$ cat src/rtl/lcd_bus_writer_if.sv
// CPU-side write port and 8080-style LCD write bus of lcd_bus_writer.
// The master drives the CPU store; the slave (the writer) owns status and bus pins.
interface lcd_bus_writer_if #(
    parameter int WIDTH = 18
);
    logic [1:0]       sel;
    logic             go;
    logic [WIDTH-1:0] a;
    logic [WIDTH-1:0] y;
    logic             full;
    logic [7:0]       lcd_d;
    logic             lcd_dcx;
    logic             lcd_wrx;
    logic             lcd_csx;

    modport master (
        output sel, go, a,
        input  y, full, lcd_d, lcd_dcx, lcd_wrx, lcd_csx
    );

    modport slave (
        input  sel, go, a,
        output y, full, lcd_d, lcd_dcx, lcd_wrx, lcd_csx
    );
endinterface

$ cat src/rtl/lcd_bus_writer.sv
// Buffers CPU cmd/data/pixel stores in a small FIFO and strobes them onto an 8-bit LCD bus.
// Define LCD_RGB565_EN to send each pixel as two RGB565 bytes instead of three RGB666 bytes.
module lcd_bus_writer #(
    parameter int WIDTH      = 18,
    parameter int DEPTH_LOG2 = 2,
    parameter int WR_LOW     = 1,
    parameter int WR_HIGH    = 1
) (
    input logic             clk,
    input logic             rst_n,
    lcd_bus_writer_if.slave bus
);
    localparam int DEPTH = 1 << DEPTH_LOG2;
    localparam int CW    = $clog2((WR_LOW > WR_HIGH) ? WR_LOW : WR_HIGH) + 1;
    localparam logic [DEPTH_LOG2:0]   DEPTH_C = (DEPTH_LOG2 + 1)'(DEPTH);
    localparam logic [DEPTH_LOG2-1:0] PTR_ONE = DEPTH_LOG2'(1);
    localparam logic [DEPTH_LOG2:0]   CNT_ONE = (DEPTH_LOG2 + 1)'(1);
    localparam logic [1:0] K_CMD = 2'd0;
    localparam logic [1:0] K_PIX = 2'd2;
`ifdef LCD_RGB565_EN
    localparam logic [1:0] PIX_LAST = 2'd1;
`else
    localparam logic [1:0] PIX_LAST = 2'd2;
`endif

    typedef enum logic [1:0] {ST_IDLE, ST_LOAD, ST_LOW, ST_HIGH} state_t;

    logic [19:0]           mem_q [DEPTH];
    logic [DEPTH_LOG2-1:0] wr_ptr_q, wr_ptr_d, rd_ptr_q, rd_ptr_d;
    logic [DEPTH_LOG2:0]   count_q, count_d;
    logic                  ovf_q, ovf_d;
    logic [3:0]            status_q, status_d;

    state_t                state_q;
    logic [1:0]            bidx_q;
    logic [CW-1:0]         tcnt_q;
    logic [1:0]            kind_q;
    logic [17:0]           pay_q;
    logic [7:0]            lcd_d_q;
    logic                  lcd_dcx_q, lcd_wrx_q, lcd_csx_q;

    logic                  fifo_full, fifo_empty, push_req, push, pop, ctl_clear;
    logic                  low_done, high_done, last_byte, busy_d;
    logic [19:0]           head;
    logic [1:0]            head_kind;
    logic [17:0]           head_pay;
    logic [7:0]            head_byte;

    // Byte idx of an entry as it appears on the bus; cmd/data carry one byte in payload[7:0].
    function automatic logic [7:0] byte_sel(input logic [1:0] kind, input logic [17:0] p,
                                            input logic [1:0] idx);
        logic [7:0] b;
        b = p[7:0];
        if (kind == K_PIX) begin
`ifdef LCD_RGB565_EN
            b = (idx == 2'd0) ? {p[17:13], p[11:9]} : {p[8:6], p[5:1]};
`else
            case (idx)
                2'd0:    b = {p[17:12], 2'b00};
                2'd1:    b = {p[11:6], 2'b00};
                default: b = {p[5:0], 2'b00};
            endcase
`endif
        end
        return b;
    endfunction

    assign fifo_full  = (count_q == DEPTH_C);
    assign fifo_empty = (count_q == '0);
    assign push_req   = bus.go && (bus.sel != 2'd3);
    assign push       = push_req && !fifo_full;
    assign ctl_clear  = bus.go && (bus.sel == 2'd3) && bus.a[0];

    assign head      = mem_q[rd_ptr_q];
    assign head_kind = head[19:18];
    assign head_pay  = head[17:0];
    assign head_byte = byte_sel(head_kind, head_pay, 2'd0);

    assign low_done  = (tcnt_q == CW'(WR_LOW - 1));
    assign high_done = (tcnt_q == CW'(WR_HIGH - 1));
    assign last_byte = (kind_q != K_PIX) || (bidx_q == PIX_LAST);
    // A pop happens only when the serializer is ready to start a fresh entry.
    assign pop = !fifo_empty &&
                 ((state_q == ST_IDLE) || ((state_q == ST_HIGH) && high_done && last_byte));

    always_comb begin
        wr_ptr_d = wr_ptr_q;
        rd_ptr_d = rd_ptr_q;
        count_d  = count_q;
        ovf_d    = ovf_q;
        if (push) wr_ptr_d = wr_ptr_q + PTR_ONE;
        if (pop)  rd_ptr_d = rd_ptr_q + PTR_ONE;
        case ({push, pop})
            2'b10:   count_d = count_q + CNT_ONE;
            2'b01:   count_d = count_q - CNT_ONE;
            default: count_d = count_q;
        endcase
        if (push_req && fifo_full) ovf_d = 1'b1;
        if (ctl_clear)             ovf_d = 1'b0;
    end

    // Busy after this edge: a pop always starts a transfer; otherwise only the last HIGH ends one.
    assign busy_d = (count_d != '0) || pop ||
                    ((state_q != ST_IDLE) && !((state_q == ST_HIGH) && high_done && last_byte));
    assign status_d = {ovf_d, busy_d, (count_d == DEPTH_C), (count_d == '0)};

    always_ff @(posedge clk) begin
        if (push) mem_q[wr_ptr_q] <= {bus.sel, bus.a[17:0]};
    end

    always_ff @(posedge clk or negedge rst_n) begin
        if (!rst_n) begin
            wr_ptr_q <= '0;
            rd_ptr_q <= '0;
            count_q  <= '0;
            ovf_q    <= 1'b0;
            status_q <= 4'b0001;
        end else begin
            wr_ptr_q <= wr_ptr_d;
            rd_ptr_q <= rd_ptr_d;
            count_q  <= count_d;
            ovf_q    <= ovf_d;
            status_q <= status_d;
        end
    end

    always_ff @(posedge clk or negedge rst_n) begin
        if (!rst_n) begin
            state_q   <= ST_IDLE;
            bidx_q    <= 2'd0;
            tcnt_q    <= '0;
            kind_q    <= K_CMD;
            pay_q     <= '0;
            lcd_d_q   <= 8'h00;
            lcd_dcx_q <= 1'b1;
            lcd_wrx_q <= 1'b1;
            lcd_csx_q <= 1'b1;
        end else begin
            case (state_q)
                ST_IDLE: begin
                    lcd_wrx_q <= 1'b1;
                    if (pop) begin
                        kind_q    <= head_kind;
                        pay_q     <= head_pay;
                        bidx_q    <= 2'd0;
                        lcd_d_q   <= head_byte;
                        lcd_dcx_q <= (head_kind != K_CMD);
                        lcd_csx_q <= 1'b0;
                        state_q   <= ST_LOAD;
                    end else begin
                        lcd_csx_q <= 1'b1;
                    end
                end
                ST_LOAD: begin
                    lcd_wrx_q <= 1'b0;
                    tcnt_q    <= '0;
                    state_q   <= ST_LOW;
                end
                ST_LOW: begin
                    if (low_done) begin
                        lcd_wrx_q <= 1'b1;
                        tcnt_q    <= '0;
                        state_q   <= ST_HIGH;
                    end else begin
                        tcnt_q <= tcnt_q + CW'(1);
                    end
                end
                ST_HIGH: begin
                    if (high_done) begin
                        tcnt_q <= '0;
                        if (!last_byte) begin
                            bidx_q  <= bidx_q + 2'd1;
                            lcd_d_q <= byte_sel(kind_q, pay_q, bidx_q + 2'd1);
                            state_q <= ST_LOAD;
                        end else if (pop) begin
                            // Chip select stays asserted across back-to-back entries.
                            kind_q    <= head_kind;
                            pay_q     <= head_pay;
                            bidx_q    <= 2'd0;
                            lcd_d_q   <= head_byte;
                            lcd_dcx_q <= (head_kind != K_CMD);
                            state_q   <= ST_LOAD;
                        end else begin
                            lcd_csx_q <= 1'b1;
                            state_q   <= ST_IDLE;
                        end
                    end else begin
                        tcnt_q <= tcnt_q + CW'(1);
                    end
                end
                default: state_q <= ST_IDLE;
            endcase
        end
    end

    assign bus.y       = {{(WIDTH - 4){1'b0}}, status_q};
    assign bus.full    = status_q[1];
    assign bus.lcd_d   = lcd_d_q;
    assign bus.lcd_dcx = lcd_dcx_q;
    assign bus.lcd_wrx = lcd_wrx_q;
    assign bus.lcd_csx = lcd_csx_q;
endmodule

$ cat src/flat_wrapper.sv
// flat-port wrapper written by rule: the top's interface ports become plain ports
module lcd_bus_writer_flat 
#(
    parameter int WIDTH      = 18,
    parameter int DEPTH_LOG2 = 2,
    parameter int WR_LOW     = 1,
    parameter int WR_HIGH    = 1
)
  (clk, rst_n, bus_sel, bus_go, bus_a, bus_y, bus_full, bus_lcd_d, bus_lcd_dcx, bus_lcd_wrx, bus_lcd_csx);
  lcd_bus_writer_if #(.WIDTH(WIDTH)) bus_i ();
  input logic clk;
  input logic rst_n;
  input wire logic [$bits(bus_i.sel)-1:0] bus_sel;
  input wire logic [$bits(bus_i.go)-1:0] bus_go;
  input wire logic [$bits(bus_i.a)-1:0] bus_a;
  output wire logic [$bits(bus_i.y)-1:0] bus_y;
  output wire logic [$bits(bus_i.full)-1:0] bus_full;
  output wire logic [$bits(bus_i.lcd_d)-1:0] bus_lcd_d;
  output wire logic [$bits(bus_i.lcd_dcx)-1:0] bus_lcd_dcx;
  output wire logic [$bits(bus_i.lcd_wrx)-1:0] bus_lcd_wrx;
  output wire logic [$bits(bus_i.lcd_csx)-1:0] bus_lcd_csx;
  assign bus_i.sel = bus_sel;
  assign bus_i.go = bus_go;
  assign bus_i.a = bus_a;
  assign bus_y = bus_i.y;
  assign bus_full = bus_i.full;
  assign bus_lcd_d = bus_i.lcd_d;
  assign bus_lcd_dcx = bus_i.lcd_dcx;
  assign bus_lcd_wrx = bus_i.lcd_wrx;
  assign bus_lcd_csx = bus_i.lcd_csx;
  lcd_bus_writer #(.WIDTH(WIDTH), .DEPTH_LOG2(DEPTH_LOG2), .WR_LOW(WR_LOW), .WR_HIGH(WR_HIGH)) u_core (.clk(clk), .rst_n(rst_n), .bus(bus_i));
endmodule
$ cat config.mk
export PLATFORM = ihp-sg13g2
export DESIGN_NAME = lcd_bus_writer_flat
export DESIGN_NICKNAME = d
export VERILOG_FILES = /design/src/rtl/lcd_bus_writer_if.sv /design/src/rtl/lcd_bus_writer.sv /design/src/flat_wrapper.sv
export SDC_FILE = /design/constraint.sdc
export NUM_CORES = 1
export LEC_CHECK = 0
export BUFFER_PORTS_ARGS = -buffer_cell sg13g2_buf_4
export CAP_MARGIN = 40
export CORE_ASPECT_RATIO = 1.2
export CORE_MARGIN = 25
export CORE_UTILIZATION = 40
export CTS_BUF_LIST = sg13g2_buf_4
export DETAILED_ROUTE_END_ITERATION = 16
export PLACE_DENSITY = 0.59
export SYNTH_ARGS = -nofsm -noshare
export SYNTH_HDL_FRONTEND = slang
export SYNTH_SLANG_ARGS = --single-unit
$ cat constraint.sdc
create_clock -name clk -period 1.39 [get_ports clk]
set_input_delay 0.278 -clock clk [delete_from_list [all_inputs] [get_ports clk]]
set_output_delay 0.278 -clock clk [all_outputs]
set_load 0.1 [all_outputs]
==> results of run 1 <==
## through the flow
step	utilization [%]	hold WS [ps]
detailed placement	46.70	289.5
CTS	49.50	81.92
global route	49.50	57.76
finish	49.50	98.34
global placement	46.70	286.0
floorplan	-	276.3
## logic make-up after synthesis
| family | Yosys count |
|---|---|
| xor gates and xnor gates | 8 |
| other | 2 |
| muxes | 131 |
| buffers and inverters | 64 |
| AOI/OAI and AO/OA | 42 |
| DFF | 126 |
| and+or+nand+nor | 66 |
## flip-flops by register name, indices dropped and copies added, names as in the netlist, 2 cells and up
signal,flops
u_core.bidx_q,2
u_core.bus.lcd_d,8
u_core.count_q,3
u_core.kind_q,2
u_core.mem_q,80
u_core.pay_q,18
u_core.rd_ptr_q,2
u_core.state_q,2
u_core.status_q,3
u_core.wr_ptr_q,2
## how the worst max path moves through the flow
stage                                       to  slack, ps  cells past startpoint
2_1_floorplan     u_core.mem_q[2][0]$_DFFE_PP_        210                      6
3_3_place_gp      u_core.mem_q[0][4]$_DFFE_PP_         70                      7
3_5_place_dp      u_core.mem_q[0][7]$_DFFE_PP_         60                      7
4_1_cts        u_core.bus.lcd_d[5]$_DFFE_PN0P_        110                      6
5_1_grt        u_core.bus.lcd_d[5]$_DFFE_PN0P_         20                      6
6_report       u_core.bus.lcd_d[5]$_DFFE_PN0P_        130                      6
## power groups by stage
stage / combinational, uW / sequential, uW / clock, uW
6_report: 5930 / 8120 / 2250
5_1_grt: 6390 / 8290 / 2450
4_1_cts: 5980 / 8160 / 2270
3_5_place_dp: 5950 / 8210 / 0
3_3_place_gp: 5880 / 8170 / 0
2_1_floorplan: 4380 / 8280 / 0
## per-layer routing
layer	GRT usage [%]	share of wire, %	vias up
Metal1	-	-	1943
Metal2	13.02	52	1664
Metal3	9.192	47	20
Metal4	0	0.54	0
Metal5	0	0	-
## placed cells by master, fill, tap and decap left out, drive strengths merged
cell,n
buf,137
dfrbpq,126
mux2,111
tiehi,80
inv,20
mux4,20
o21ai,18
nand2,16
nor2,16
tielo,14
nand3,13
a21oi,10
a22oi,10
xnor2,7
nand2b,6
a221oi,4
nor2b,3
and2,3
nor3,3
or2,2
nand3b,2
and4,1
xor2,1
or3,1
## area by class of cell
type                            count  area (sq um)  share of cell area [%]
Multi-Input combinational cell    247          3881                   30.40
Timing Repair Buffer               88          1210                   9.480
Clock buffer                       49         711.2                   5.571
Clock inverter                      2         10.89                 0.08528
Sequential cell                   126          6173                   48.35
Tie cell                           94         682.2                   5.344
Inverter                           18         97.98                  0.7675
==> impl_summary.txt, run 1 <==
----------------------------------------------------
[Worst setup path]
  CP cell instances ... mux4_1 > nand2b_1 > buf_8 > mux2_1 > a22oi_1 > nand2_1
  Endpoint arrival time on the critical path ... 1520 ps
  Reg2Reg Capture Point ... u_core.bus.lcd_d[5]$_DFFE_PN0P_
  R2R setup slack ... between 100 and 150 ps
  Type of destination of the critical path ... register
  Startpoint of the worst setup timing path ... u_core.rd_ptr_q[0]$_DFFE_PN0P_
  Crit path buffers/inverters ... 1
  Category of the most critical setup path ... reg -> reg
  Master of the slowest instance on the critical path ... sg13g2_mux4_1
  Depth of the worst register-to-register path ... 6
  Dominant delay contributor by cell family on the critical path ... multiplexers
  Data required time of the critical path ... 1660 ps
  Worst setup SP type ... register
  Crit path largest cell delay ... 310 ps
  RR Startpoint ... u_core.rd_ptr_q[0]$_DFFE_PN0P_
  Highest fanout seen on the critical path ... 7

[Yosys]
  Top area cells in the synthesized netlist ... sg13g2_dfrbpq_1 (58%), sg13g2_mux2_1 (19%), sg13g2_mux4_1 (7.2%), sg13g2_buf_1 (1.6%), sg13g2_o21ai_1 (1.5%)
  Number of warning messages in the yosys log ... 1
  Xor and xnor area share after synthesis ... about 1.1%
  Predominant post-synthesis flop cell ... sg13g2_dfrbpq_1
  Portion of the post-synthesis area used by sequential elements ... around 58%
  Number of library cell types mapped by synthesis ... 29
  Simple-gate area share of the yosys netlist ... around 5.3%
  Compound-gate portion of the synthesized area ... under 10%
  Area leader, netlist ... sg13g2_dfrbpq_1
  Main combinational cell family by area after synthesis ... multiplexers
  Avg Synthesized Cell Area ... 24.26 sq um
  Proportion of netlist area held by the largest area contributor ... between 50 and 60%
  Cell types with the highest counts after synthesis ... sg13g2_dfrbpq_1 (126), sg13g2_mux2_1 (111), sg13g2_buf_1 (24)
  FF+latch count, synth ... 126
  Mux share of post-synthesis cell area ... between 20% and 30%
  Most used standard cell by instance count after synthesis ... sg13g2_dfrbpq_1
  Count of mapped cells out of synthesis ... between 400 and 500
  Post-Synthesis Cell Area ... roughly 0.011 sq mm

[Detailed routing]
  Initial DRT Pass Iterations ... 4
  Final WL ... approximately 18000 microns
  Average via count per standard cell ... slightly below 6
  Drt initial violations ... roughly 190
  Post-detailed-route wirelength per cell ... roughly 29 microns
  Detail Route Metal3 WL ... 8431 microns
  Wl on Metal2 ... slightly above 9000 microns
  DR WL Metal4 ... about 97 microns
  DRC violation count after routing ... 0
  Vias ... 3627
  Count of nets left with antenna violations after detail routing ... 0

[Clocking]
  CTS tree ... built
  H-tree levels ... 5
  Root buffer cell ... sg13g2_buf_4
  Buffer count from post-CTS setup fixing ... 0
  Post-CTS Resized ... 0
  Clock Sink Count ... 126
  Hold buffer count at cts ... 0
  Max clock buf depth ... 3
  Skew-Pair Late Insertion Delay ... between 300 and 400 ps
  Clock transition at the registers of the reported paths ... 40 ps
  TritonCTS Buffers ... 49

[Place]
  Routability congestion estimate ... roughly 0.52
  DP Worst Slack ... roughly 65 ps
  Dpl cell area ... 0.01204 sq mm
  Number of cells after detailed placement ... approximately 570
  Placed wire-length estimate ... 13310 microns
  Count of buffers inserted at the top-level ports ... 38

[Min path]
  Instance count along the most critical hold path ... 2
  Sink of the worst hold path ... u_core.mem_q[3][11]$_DFFE_PP_
  Worst min-delay path startpoint ... bus_a[11]
  Min-delay worst type ... in -> reg

[Power]
  Logic gate share of total power ... between 30% and 40%
  Reported net switching power ... 4357 uW
  Pwr per Cell Area ... 1277 mW/mm^2
  Sw frac ... a little over a quarter
  VDD IR max ... 15.58 mV
  Cell-internal power ... around 12000 uW
  Total Power Consumption ... between 15000 and 20000 uW
  Clock share of power ... 13.8%
  Flop pwr share ... about half
  Leakage power of the design ... between 0.8 and 0.9 uW

[STA]
  Pins over their fanout limit ... 1
  Clock skew ... roughly 11 ps
  Setup TNS ... 0 ps
  Number of failing setup endpoints in the final timing report ... 0
  Final Hold Fails ... 0
  Final worst path period share ... between 90% and 100%
  Worst-case headroom to the max-slew limit ... between 90% and 100%
  Maximum achievable frequency ... between 700 and 800 MHz
  Max Slew Vio Count ... 0
  Final worst path period need ... approximately 1300 ps
  Unrepaired setup endpoints after global routing ... false
  Final worst slack ... roughly 130 ps
  Slew at the pin closest to its max-slew limit ... around 250 ps

[GRT]
  Largest net degree at the start of global routing ... 17
  Vias in the first global route ... 4011
  Overall Global Routing Usage ... under 10%
  Number of antenna violations at the first check in global routing ... 0
  Global-route wire length before repair ... around 28000 microns
  Global-route congestion overflow total ... 0

[Layout]
  Total of fill cells in the finished design ... 1419
  Antenna diode count ... 0
  Count of non-filler cells in the finished layout ... roughly 620
  Share of layout cells above drive strength 1 ... a little under a fifth
  Post-layout nets ... around 650
  Cell area after layout ... around 0.013 sq mm
  Layout Area Growth over Synthesis ... 19.86%

[Floorplanning]
  FP Rows ... 46
  Height of the die ... 228.8 microns
  Starting density of the core ... roughly 41%
  Die W ... between 150 and 200 microns
  Core area ... approximately 0.026 sq mm
  Top-Level Pins ... 53
  Well Taps ... 0
  Die ar. ... between 0.04 and 0.05 sq mm

[Status]
  Outcome ... finished with violations
  Violations in the final reports ... fanout limit

[Job]
  Count of max-cap constraint violations ... 0

----------------------------------------------------
Power figures use the tool's default switching activity.
==> run 2, diff against run 1 <==
--- a/config.mk
+++ b/config.mk
@@ -10,7 +10,6 @@
 export CORE_ASPECT_RATIO = 1.2
 export CORE_MARGIN = 25
 export CORE_UTILIZATION = 40
-export CTS_BUF_LIST = sg13g2_buf_4
 export DETAILED_ROUTE_END_ITERATION = 16
 export PLACE_DENSITY = 0.59
 export SYNTH_ARGS = -nofsm -noshare
==> constraint.sdc (replaced) <==
create_clock -name clk -period 1.5 [get_ports clk]
set_input_delay 0.3 -clock clk [delete_from_list [all_inputs] [get_ports clk]]
set_output_delay 0.3 -clock clk [all_outputs]
set_load 0.1 [all_outputs]
==> run 2 against run 1 <==
The run still ends with fanout limit unresolved. Critical endpoint is now u_core.bus.lcd_d[0]$_DFFE_PN0P_. Highest routed layer unchanged. Clock skew is essentially flat. Count of clock-buffer cells in the layout is the same. Die area is the same. Combinational power shrank 13%. Worst setup slack gained 43 ps. Sequential power shrank 6.2%. Global-route usage is essentially flat. Total power grew 5.4%.
==> impl_summary.txt, run 2 (synthesis results as in run 1) <==
----------------------------------------------------
[STA]
  Worst-case headroom to the max-slew limit ... 90.50% (was 90.16%)
  Max Slew Vio Count ... 0 (unchanged)
  Final worst path period share ... 88.19% (was 90.34%)
  Final worst path period need ... 1323 ps (was 1256 ps)
  Pins over their fanout limit ... 1 (unchanged)
  Number of failing setup endpoints in the final timing report ... 0 (unchanged)
  Final Hold Fails ... 0 (unchanged)
  Maximum achievable frequency ... 755.9 MHz (was 796.3 MHz)
  Unrepaired setup endpoints after global routing ... false (unchanged)
  Clock skew ... 11.12 ps (was 10.76 ps)
  Setup TNS ... 0 ps (unchanged)
  Slew at the pin closest to its max-slew limit ... 238.2 ps (was 246.8 ps)

[Clocking]
  Hold buffer count at cts ... 0 (unchanged)
  Root buffer cell ... sg13g2_buf_8 (was sg13g2_buf_4)
  TritonCTS Buffers ... 49 (unchanged)
  Skew-Pair Late Insertion Delay ... 370 ps (was 380 ps)
  Clock Sink Count ... 126 (unchanged)
  Clock transition at the registers of the reported paths ... 20 ps (was 40 ps)
  H-tree levels ... 5 (unchanged)
  Max clock buf depth ... 3 (unchanged)
  CTS tree ... built (unchanged)

[Worst setup path]
  Crit path buffers/inverters ... 2 (was 1)
  Dominant delay contributor by cell family on the critical path ... simple AND/OR/NAND/NOR gates (was multiplexers)
  CP cell instances ... xnor2_1 > nor2b_1 > nor2b_1 > buf_2 > buf_1 > nand2_1 > o21ai_1 (was mux4_1 > nand2b_1 > buf_8 > mux2_1 > a22oi_1 > nand2_1)
  Data required time of the critical path ... 1740 ps (was 1660 ps)
  Highest fanout seen on the critical path ... 8 (was 7)
  Master of the slowest instance on the critical path ... sg13g2_dfrbpq_1 (was sg13g2_mux4_1)
  Endpoint arrival time on the critical path ... 1560 ps (was 1520 ps)
  Type of destination of the critical path ... register (unchanged)
  Most Frequent Cell on Critical Path ... sg13g2_nor2b_1
  Worst setup SP type ... register (unchanged)
  Crit path largest cell delay ... 260 ps (was 310 ps)
  Category of the most critical setup path ... reg -> reg (unchanged)
  R2R setup slack ... 180 ps (was 130 ps)

[GRT]
  Global-route congestion overflow total ... 0 (unchanged)
  Vias in the first global route ... 4057 (was 4011)
  Overall Global Routing Usage ... 5.501% (was 5.456%)
  Largest net degree at the start of global routing ... 17 (unchanged)
  Number of antenna violations at the first check in global routing ... 0 (unchanged)
  Global-route wire length before repair ... 27860 microns (was 27630 microns)

[Detailed routing]
  Wl on Metal2 ... 9414 microns (was 9332 microns)
  Detail Route Metal3 WL ... 8379 microns (was 8431 microns)
  DRC violation count after routing ... 0 (unchanged)
  Highest metal layer used by the detailed router ... Metal4 (unchanged)
  Count of nets left with antenna violations after detail routing ... 0 (unchanged)
  Average via count per standard cell ... 5.881 (was 5.813)
  Initial DRT Pass Iterations ... 4 (unchanged)
  Drt initial violations ... 149 (was 188)
  Final WL ... 17960 microns (was 17860 microns)
  Vias ... 3646 (was 3627)
  Post-detailed-route wirelength per cell ... 28.97 microns (was 28.63 microns)
  DR WL Metal4 ... 165 microns (was 97 microns)

[Floorplanning]
  Die ar. ... 0.04551 sq mm (unchanged)
  Starting density of the core ... 41.30% (unchanged)
  Top-Level Pins ... 53 (unchanged)
  Well Taps ... 0 (unchanged)
  Die W ... 199.0 microns (unchanged)
  Height of the die ... 228.8 microns (unchanged)
  Core area ... 0.02579 sq mm (unchanged)
  FP Rows ... 46 (unchanged)

[Layout]
  Commonest non-fill, non-tap cells in the layout ... sg13g2_dfrbpq_1 (126), sg13g2_mux2_1 (111), sg13g2_tiehi (80), sg13g2_buf_4 (39), sg13g2_buf_8 (36) (was sg13g2_dfrbpq_1 (126), sg13g2_mux2_1 (111), sg13g2_buf_4 (88), sg13g2_tiehi (80), sg13g2_buf_1 (26))
  Antenna diode count ... 0 (unchanged)
  Leading cell type in the layout, fill and taps excluded ... sg13g2_dfrbpq_1 (unchanged)
  Layout Area Growth over Synthesis ... 25.01% (was 19.86%)
  Share of layout cells above drive strength 1 ... 17.10% (was 18.11%)
  Flip-flop count of the largest register, all copies and words added ... 80 (unchanged)
  Post-layout nets ... 643 (was 647)
  Final core utilization ... 51.63% (was 49.50%)
  Largest register by flop count ... u_core.mem_q (unchanged)
  Total of fill cells in the finished design ... 1376 (was 1419)

[Power]
  Pwr per Cell Area ... 1290 mW/mm^2 (was 1277 mW/mm^2)
  VDD IR max ... 30.53 mV (was 15.58 mV)
  Leakage power of the design ... 0.8878 uW (was 0.8982 uW)

[Place]
  Routability congestion estimate ... 0.5203 (was 0.5194)
  Count of buffers inserted at the top-level ports ... 38 (unchanged)
  Placed wire-length estimate ... 13510 microns (was 13310 microns)

[Min path]
  Min-delay worst type ... in -> reg (unchanged)

[Status]
  Outcome ... finished with violations (unchanged)
  Violations in the final reports ... fanout limit (unchanged)

[Job]
  Count of max-cap constraint violations ... 0 (unchanged)

----------------------------------------------------
==> run 2: cell types whose count changed in the layout (fill, tap and decap cells not counted) <==
cell and delta:
sg13g2_buf_4 -49, sg13g2_buf_16 +14, sg13g2_buf_2 +4, sg13g2_buf_8 +24, sg13g2_buf_1 +3
==> run 2: worst register-to-register path, stage delays in order (launching register included) <==
cell and delay [ps]:
sg13g2_dfrbpq_1 260, sg13g2_xnor2_1 160, sg13g2_nor2b_1 150, sg13g2_nor2b_1 150, sg13g2_buf_2 150, sg13g2_buf_1 120, sg13g2_nand2_1 120, sg13g2_o21ai_1 100
==> run 2: path summary, 6_finish.rpt <==
| path | start | end | cells past startpoint |
|---|---|---|---|
| min in group asynchronous | rst_n | u_core.pay_q[1]$_DFFE_PN0P_ | 1 |
| setup / recovery | u_core.state_q[1]$_DFFE_PN0P_ | u_core.bus.lcd_d[0]$_DFFE_PN0P_ | 7 |
| hold / removal | bus_a[14] | u_core.mem_q[0][14]$_DFFE_PP_ | 2 |
| setup reg to reg | u_core.state_q[1]$_DFFE_PN0P_ | u_core.bus.lcd_d[0]$_DFFE_PN0P_ | 7 |
| hold reg to reg | u_core.bus.lcd_d[0]$_DFFE_PN0P_ | u_core.bus.lcd_d[0]$_DFFE_PN0P_ | 2 |
| max in group asynchronous | rst_n | u_core.count_q[1]$_DFF_PN0_ | 3 |
==> run 2: final cells by class <==
type                            count  area (sq um)  area share (%)
Clock buffer                       49          1504           11.30
Clock inverter                      2         10.89         0.08177
Inverter                           18         97.98          0.7359
Multi-Input combinational cell    247          3881           29.15
Sequential cell                   126          6173           46.36
Tie cell                           94         682.2           5.124
Timing Repair Buffer               84         965.3           7.250
==> run 2: metrics by stage <==
step,setup slack [ps],hold slack [ps],cell area [sq um],std cells,power [uW]
finish,177.1,134.6,13310,620,17170
global route,7.695,108.4,13310,620,17960
CTS,135.7,114.6,13300,618,17280
detailed placement,99.01,291.6,11780,567,12830
global placement,112.9,284.3,11780,567,12760
floorplan,293.5,276.3,11320,531,11730
==> run 2: repair_timing <==
action | CTS | global route
hold endpoints to repair | 0 | 0
endpoints found under the setup margin | 0 | 7
resized for setup | 0 | 1
setup buffers | 0 | 2
==> run 2: per-layer routing <==
metal   vias up  GRT usage [%]
Metal5        -              0
Metal3       34          9.017
Metal1     1948              -
Metal4        0              0
Metal2     1664          13.45
==> run 2: power breakdown <==
| part | internal, uW | total, uW | switching (uW) |
|---|---|---|---|
| Clock | 3160 | 4400 | 1240 |
| Sequential | 6930 | 7620 | 691 |
| Combinational | 2740 | 5150 | 2410 |
| Total | 12800 | 17200 | 4340 |
==> run 3, diff against run 2 <==
--- a/config.mk
+++ b/config.mk
@@ -15,3 +15,4 @@
 export SYNTH_ARGS = -nofsm -noshare
 export SYNTH_HDL_FRONTEND = slang
 export SYNTH_SLANG_ARGS = --single-unit
+export TNS_END_PERCENT = 10
==> constraint.sdc (replaced) <==
create_clock -name clk -period 1.6 [get_ports clk]
set_input_delay 0.08 -clock clk [delete_from_list [all_inputs] [get_ports clk]]
set_output_delay 0.08 -clock clk [all_outputs]
set_load 0.1 [all_outputs]
==> run 3 against run 2 <==
The flow still finishes with violations (fanout limit). Via count is 1.0% higher. Clock power is 5.9% lower. Worst setup slack worse by 19 ps. Total power is 6.2% lower. Sequential share of layout area is 1.2 points lower. Count of clock-buffer cells in the layout stayed put. Final cell count is 3.7% higher. Sequential power is 6.4% lower. Highest routed layer unchanged.
==> impl_summary.txt, run 3 (synthesis results as in run 1) <==
----------------------------------------------------
[Layout]
  Final core utilization ... 52.95% (was 51.63%)
  Antenna diode count ... 0 (unchanged)
  Leading cell type in the layout, fill and taps excluded ... sg13g2_dfrbpq_1 (unchanged)
  Total of fill cells in the finished design ... 1356 (was 1376)
  Largest register by flop count ... u_core.mem_q (unchanged)
  Cell area after layout ... 0.01366 sq mm (was 0.01331 sq mm)
  Commonest non-fill, non-tap cells in the layout ... sg13g2_dfrbpq_1 (126), sg13g2_mux2_1 (111), sg13g2_tiehi (80), sg13g2_buf_4 (43), sg13g2_buf_1 (36) (was sg13g2_dfrbpq_1 (126), sg13g2_mux2_1 (111), sg13g2_tiehi (80), sg13g2_buf_4 (39), sg13g2_buf_8 (36))
  Flip-flop count of the largest register, all copies and words added ... 80 (unchanged)
  Post-layout nets ... 666 (was 643)
  Share of layout cells above drive strength 1 ... 15.71% (was 17.10%)
  Layout Area Growth over Synthesis ... 28.21% (was 25.01%)

[STA]
  Slew at the pin closest to its max-slew limit ... 298.8 ps (was 238.2 ps)
  Clock skew ... 10.21 ps (was 11.12 ps)
  Unrepaired setup endpoints after global routing ... false (unchanged)
  Final worst path period share ... 90.11% (was 88.19%)
  Final Hold Fails ... 0 (unchanged)
  Worst-case headroom to the max-slew limit ... 88.08% (was 90.50%)
  Final worst path period need ... 1442 ps (was 1323 ps)
  Pins over their fanout limit ... 1 (unchanged)
  Max Slew Vio Count ... 0 (unchanged)
  Setup TNS ... 0 ps (unchanged)
  Maximum achievable frequency ... 693.6 MHz (was 755.9 MHz)
  Number of failing setup endpoints in the final timing report ... 0 (unchanged)

[Detailed routing]
  Count of nets left with antenna violations after detail routing ... 0 (unchanged)
  DRC violation count after routing ... 0 (unchanged)
  Drt initial violations ... 167 (was 149)
  DR WL Metal4 ... 239 microns (was 165 microns)
  Detail Route Metal3 WL ... 8574 microns (was 8379 microns)
  Final WL ... 18160 microns (was 17960 microns)
  Average via count per standard cell ... 5.728 (was 5.881)
  Vias ... 3683 (was 3646)
  Post-detailed-route wirelength per cell ... 28.24 microns (was 28.97 microns)
  Wl on Metal2 ... 9344 microns (was 9414 microns)
  Initial DRT Pass Iterations ... 4 (unchanged)

[Floorplanning]
  Core area ... 0.02579 sq mm (unchanged)
  Height of the die ... 228.8 microns (unchanged)
  Die W ... 199.0 microns (unchanged)
  Die ar. ... 0.04551 sq mm (unchanged)
  Well Taps ... 0 (unchanged)
  Starting density of the core ... 41.30% (unchanged)
  FP Rows ... 46 (unchanged)
  Top-Level Pins ... 53 (unchanged)

[Worst setup path]
  Master of the slowest instance on the critical path ... sg13g2_dfrbpq_1 (unchanged)
  Endpoint arrival time on the critical path ... 1680 ps (was 1560 ps)
  Data required time of the critical path ... 1840 ps (was 1740 ps)
  Dominant delay contributor by cell family on the critical path ... buffers and inverters (was simple AND/OR/NAND/NOR gates)
  Most Frequent Cell on Critical Path ... sg13g2_buf_1 (was sg13g2_nor2b_1)
  Category of the most critical setup path ... reg -> reg (unchanged)
  Crit path largest cell delay ... 270 ps (was 260 ps)
  Type of destination of the critical path ... register (unchanged)
  Highest fanout seen on the critical path ... 7 (was 8)
  CP cell instances ... nor2_2 > a221oi_1 > buf_1 > buf_1 > and4_1 > a22oi_1 > o21ai_1 (was xnor2_1 > nor2b_1 > nor2b_1 > buf_2 > buf_1 > nand2_1 > o21ai_1)
  Crit path buffers/inverters ... 2 (unchanged)
  Worst setup SP type ... register (unchanged)

[Status]
  Outcome ... finished with violations (unchanged)
  Violations in the final reports ... fanout limit (unchanged)

[Clocking]
  Clock Sink Count ... 126 (unchanged)
  CTS tree ... built (unchanged)
  Post-CTS Resized ... 0 (unchanged)
  Skew-Pair Late Insertion Delay ... 370 ps (about the same)
  Max clock buf depth ... 3 (unchanged)
  Clock transition at the registers of the reported paths ... 20 ps (about the same)
  TritonCTS Buffers ... 49 (unchanged)
  Root buffer cell ... sg13g2_buf_8 (unchanged)
  H-tree levels ... 5 (unchanged)

[Min path]
  Min-delay worst type ... in -> async (was in -> reg)

[GRT]
  Vias in the first global route ... 4036 (was 4057)
  Global-route congestion overflow total ... 0 (unchanged)
  Global-route wire length before repair ... 28130 microns (was 27860 microns)
  Largest net degree at the start of global routing ... 17 (unchanged)
  Number of antenna violations at the first check in global routing ... 0 (unchanged)
  Overall Global Routing Usage ... 5.546% (was 5.501%)

[Place]
  Count of buffers inserted at the top-level ports ... 38 (unchanged)
  Placed wire-length estimate ... 13450 microns (was 13510 microns)
  Routability congestion estimate ... 0.5185 (was 0.5203)
  Dpl cell area ... 0.01180 sq mm (was 0.01178 sq mm)

[Power]
  VDD IR max ... 18.35 mV (was 30.53 mV)
  Pwr per Cell Area ... 1180 mW/mm^2 (was 1290 mW/mm^2)
  Leakage power of the design ... 0.8715 uW (was 0.8878 uW)

[Job]
  Count of max-cap constraint violations ... 0 (unchanged)

----------------------------------------------------
## run 3: changes by cell type in the layout (fill, tap and decap cells not counted)
cell | before | now
sg13g2_buf_1 | 29 | 36
sg13g2_buf_2 | 13 | 6
sg13g2_buf_4 | 39 | 43
sg13g2_buf_8 | 36 | 34
sg13g2_dlygate4sd3_1 | 0 | 21
## run 3: through the flow
step	total power, uW	hold WS (ps)	setup slack, ps	std cells
CTS	16240	12.84	155.7	643
detailed placement	12010	288.4	177.3	571
global placement	11920	283.9	190.8	571
finish	16110	41.23	158.2	643
floorplan	11000	177.0	460.5	531
global route	16850	7.634	58.65	643
## run 3: worst paths after layout
path	start	slack, ps	depth (start not counted)	endpoint
min reg2reg	u_core.bus.lcd_wrx$_DFFE_PN1P_	300	2	u_core.bus.lcd_wrx$_DFFE_PN1P_
max	u_core.count_q[1]$_DFF_PN0_	160	7	u_core.status_q[1]$_DFF_PN0_
min in group clk	u_core.bus.lcd_wrx$_DFFE_PN1P_	300	2	u_core.bus.lcd_wrx$_DFFE_PN1P_
max reg2reg	u_core.count_q[1]$_DFF_PN0_	160	7	u_core.status_q[1]$_DFF_PN0_
max in group asynchronous	rst_n	1130	3	u_core.pay_q[13]$_DFFE_PN0P_
min	rst_n	40	2	u_core.bus.lcd_d[4]$_DFFE_PN0P_
## run 3: cell type report
class,count,area (sq um),area share [%]
multi-input cells,247,3881,28.42
clock buffers,49,1504,11.02
clock inverters,2,10.89,0.07972
flip-flops and latches,126,6173,45.20
inverters,18,97.98,0.7175
tie cells,94,682.2,4.996
repair buffers,107,1306,9.567
## run 3: power breakdown
group          switching, uW  internal [uW]
combinational           2270           2570
sequential               637           6500
clock                   1180           2960
## run 3: what timing repair did
item / CTS / global route
hold endpoints to repair: 82 / 0
setup endpoints to repair: 0 / 0
hold buffers: 21 / 0
setup buffers: 0 / 0
## run 3: worst register-to-register path, delay by kind of cell, from the launching register on
family / cells / stage delay [ps]
AO/OA/AOI/OAI: 3 / 320
buffers and inverters: 2 / 380
flip-flops: 1 / 270
AND/OR/NAND/NOR: 2 / 340
## run 3: per-layer routing
layer	track usage [%]	up-vias	share of wire (%)
Metal5	0	-	0
Metal2	13.28	1651	51
Metal1	-	1989	-
Metal3	9.306	43	47
Metal4	0	0	1.3
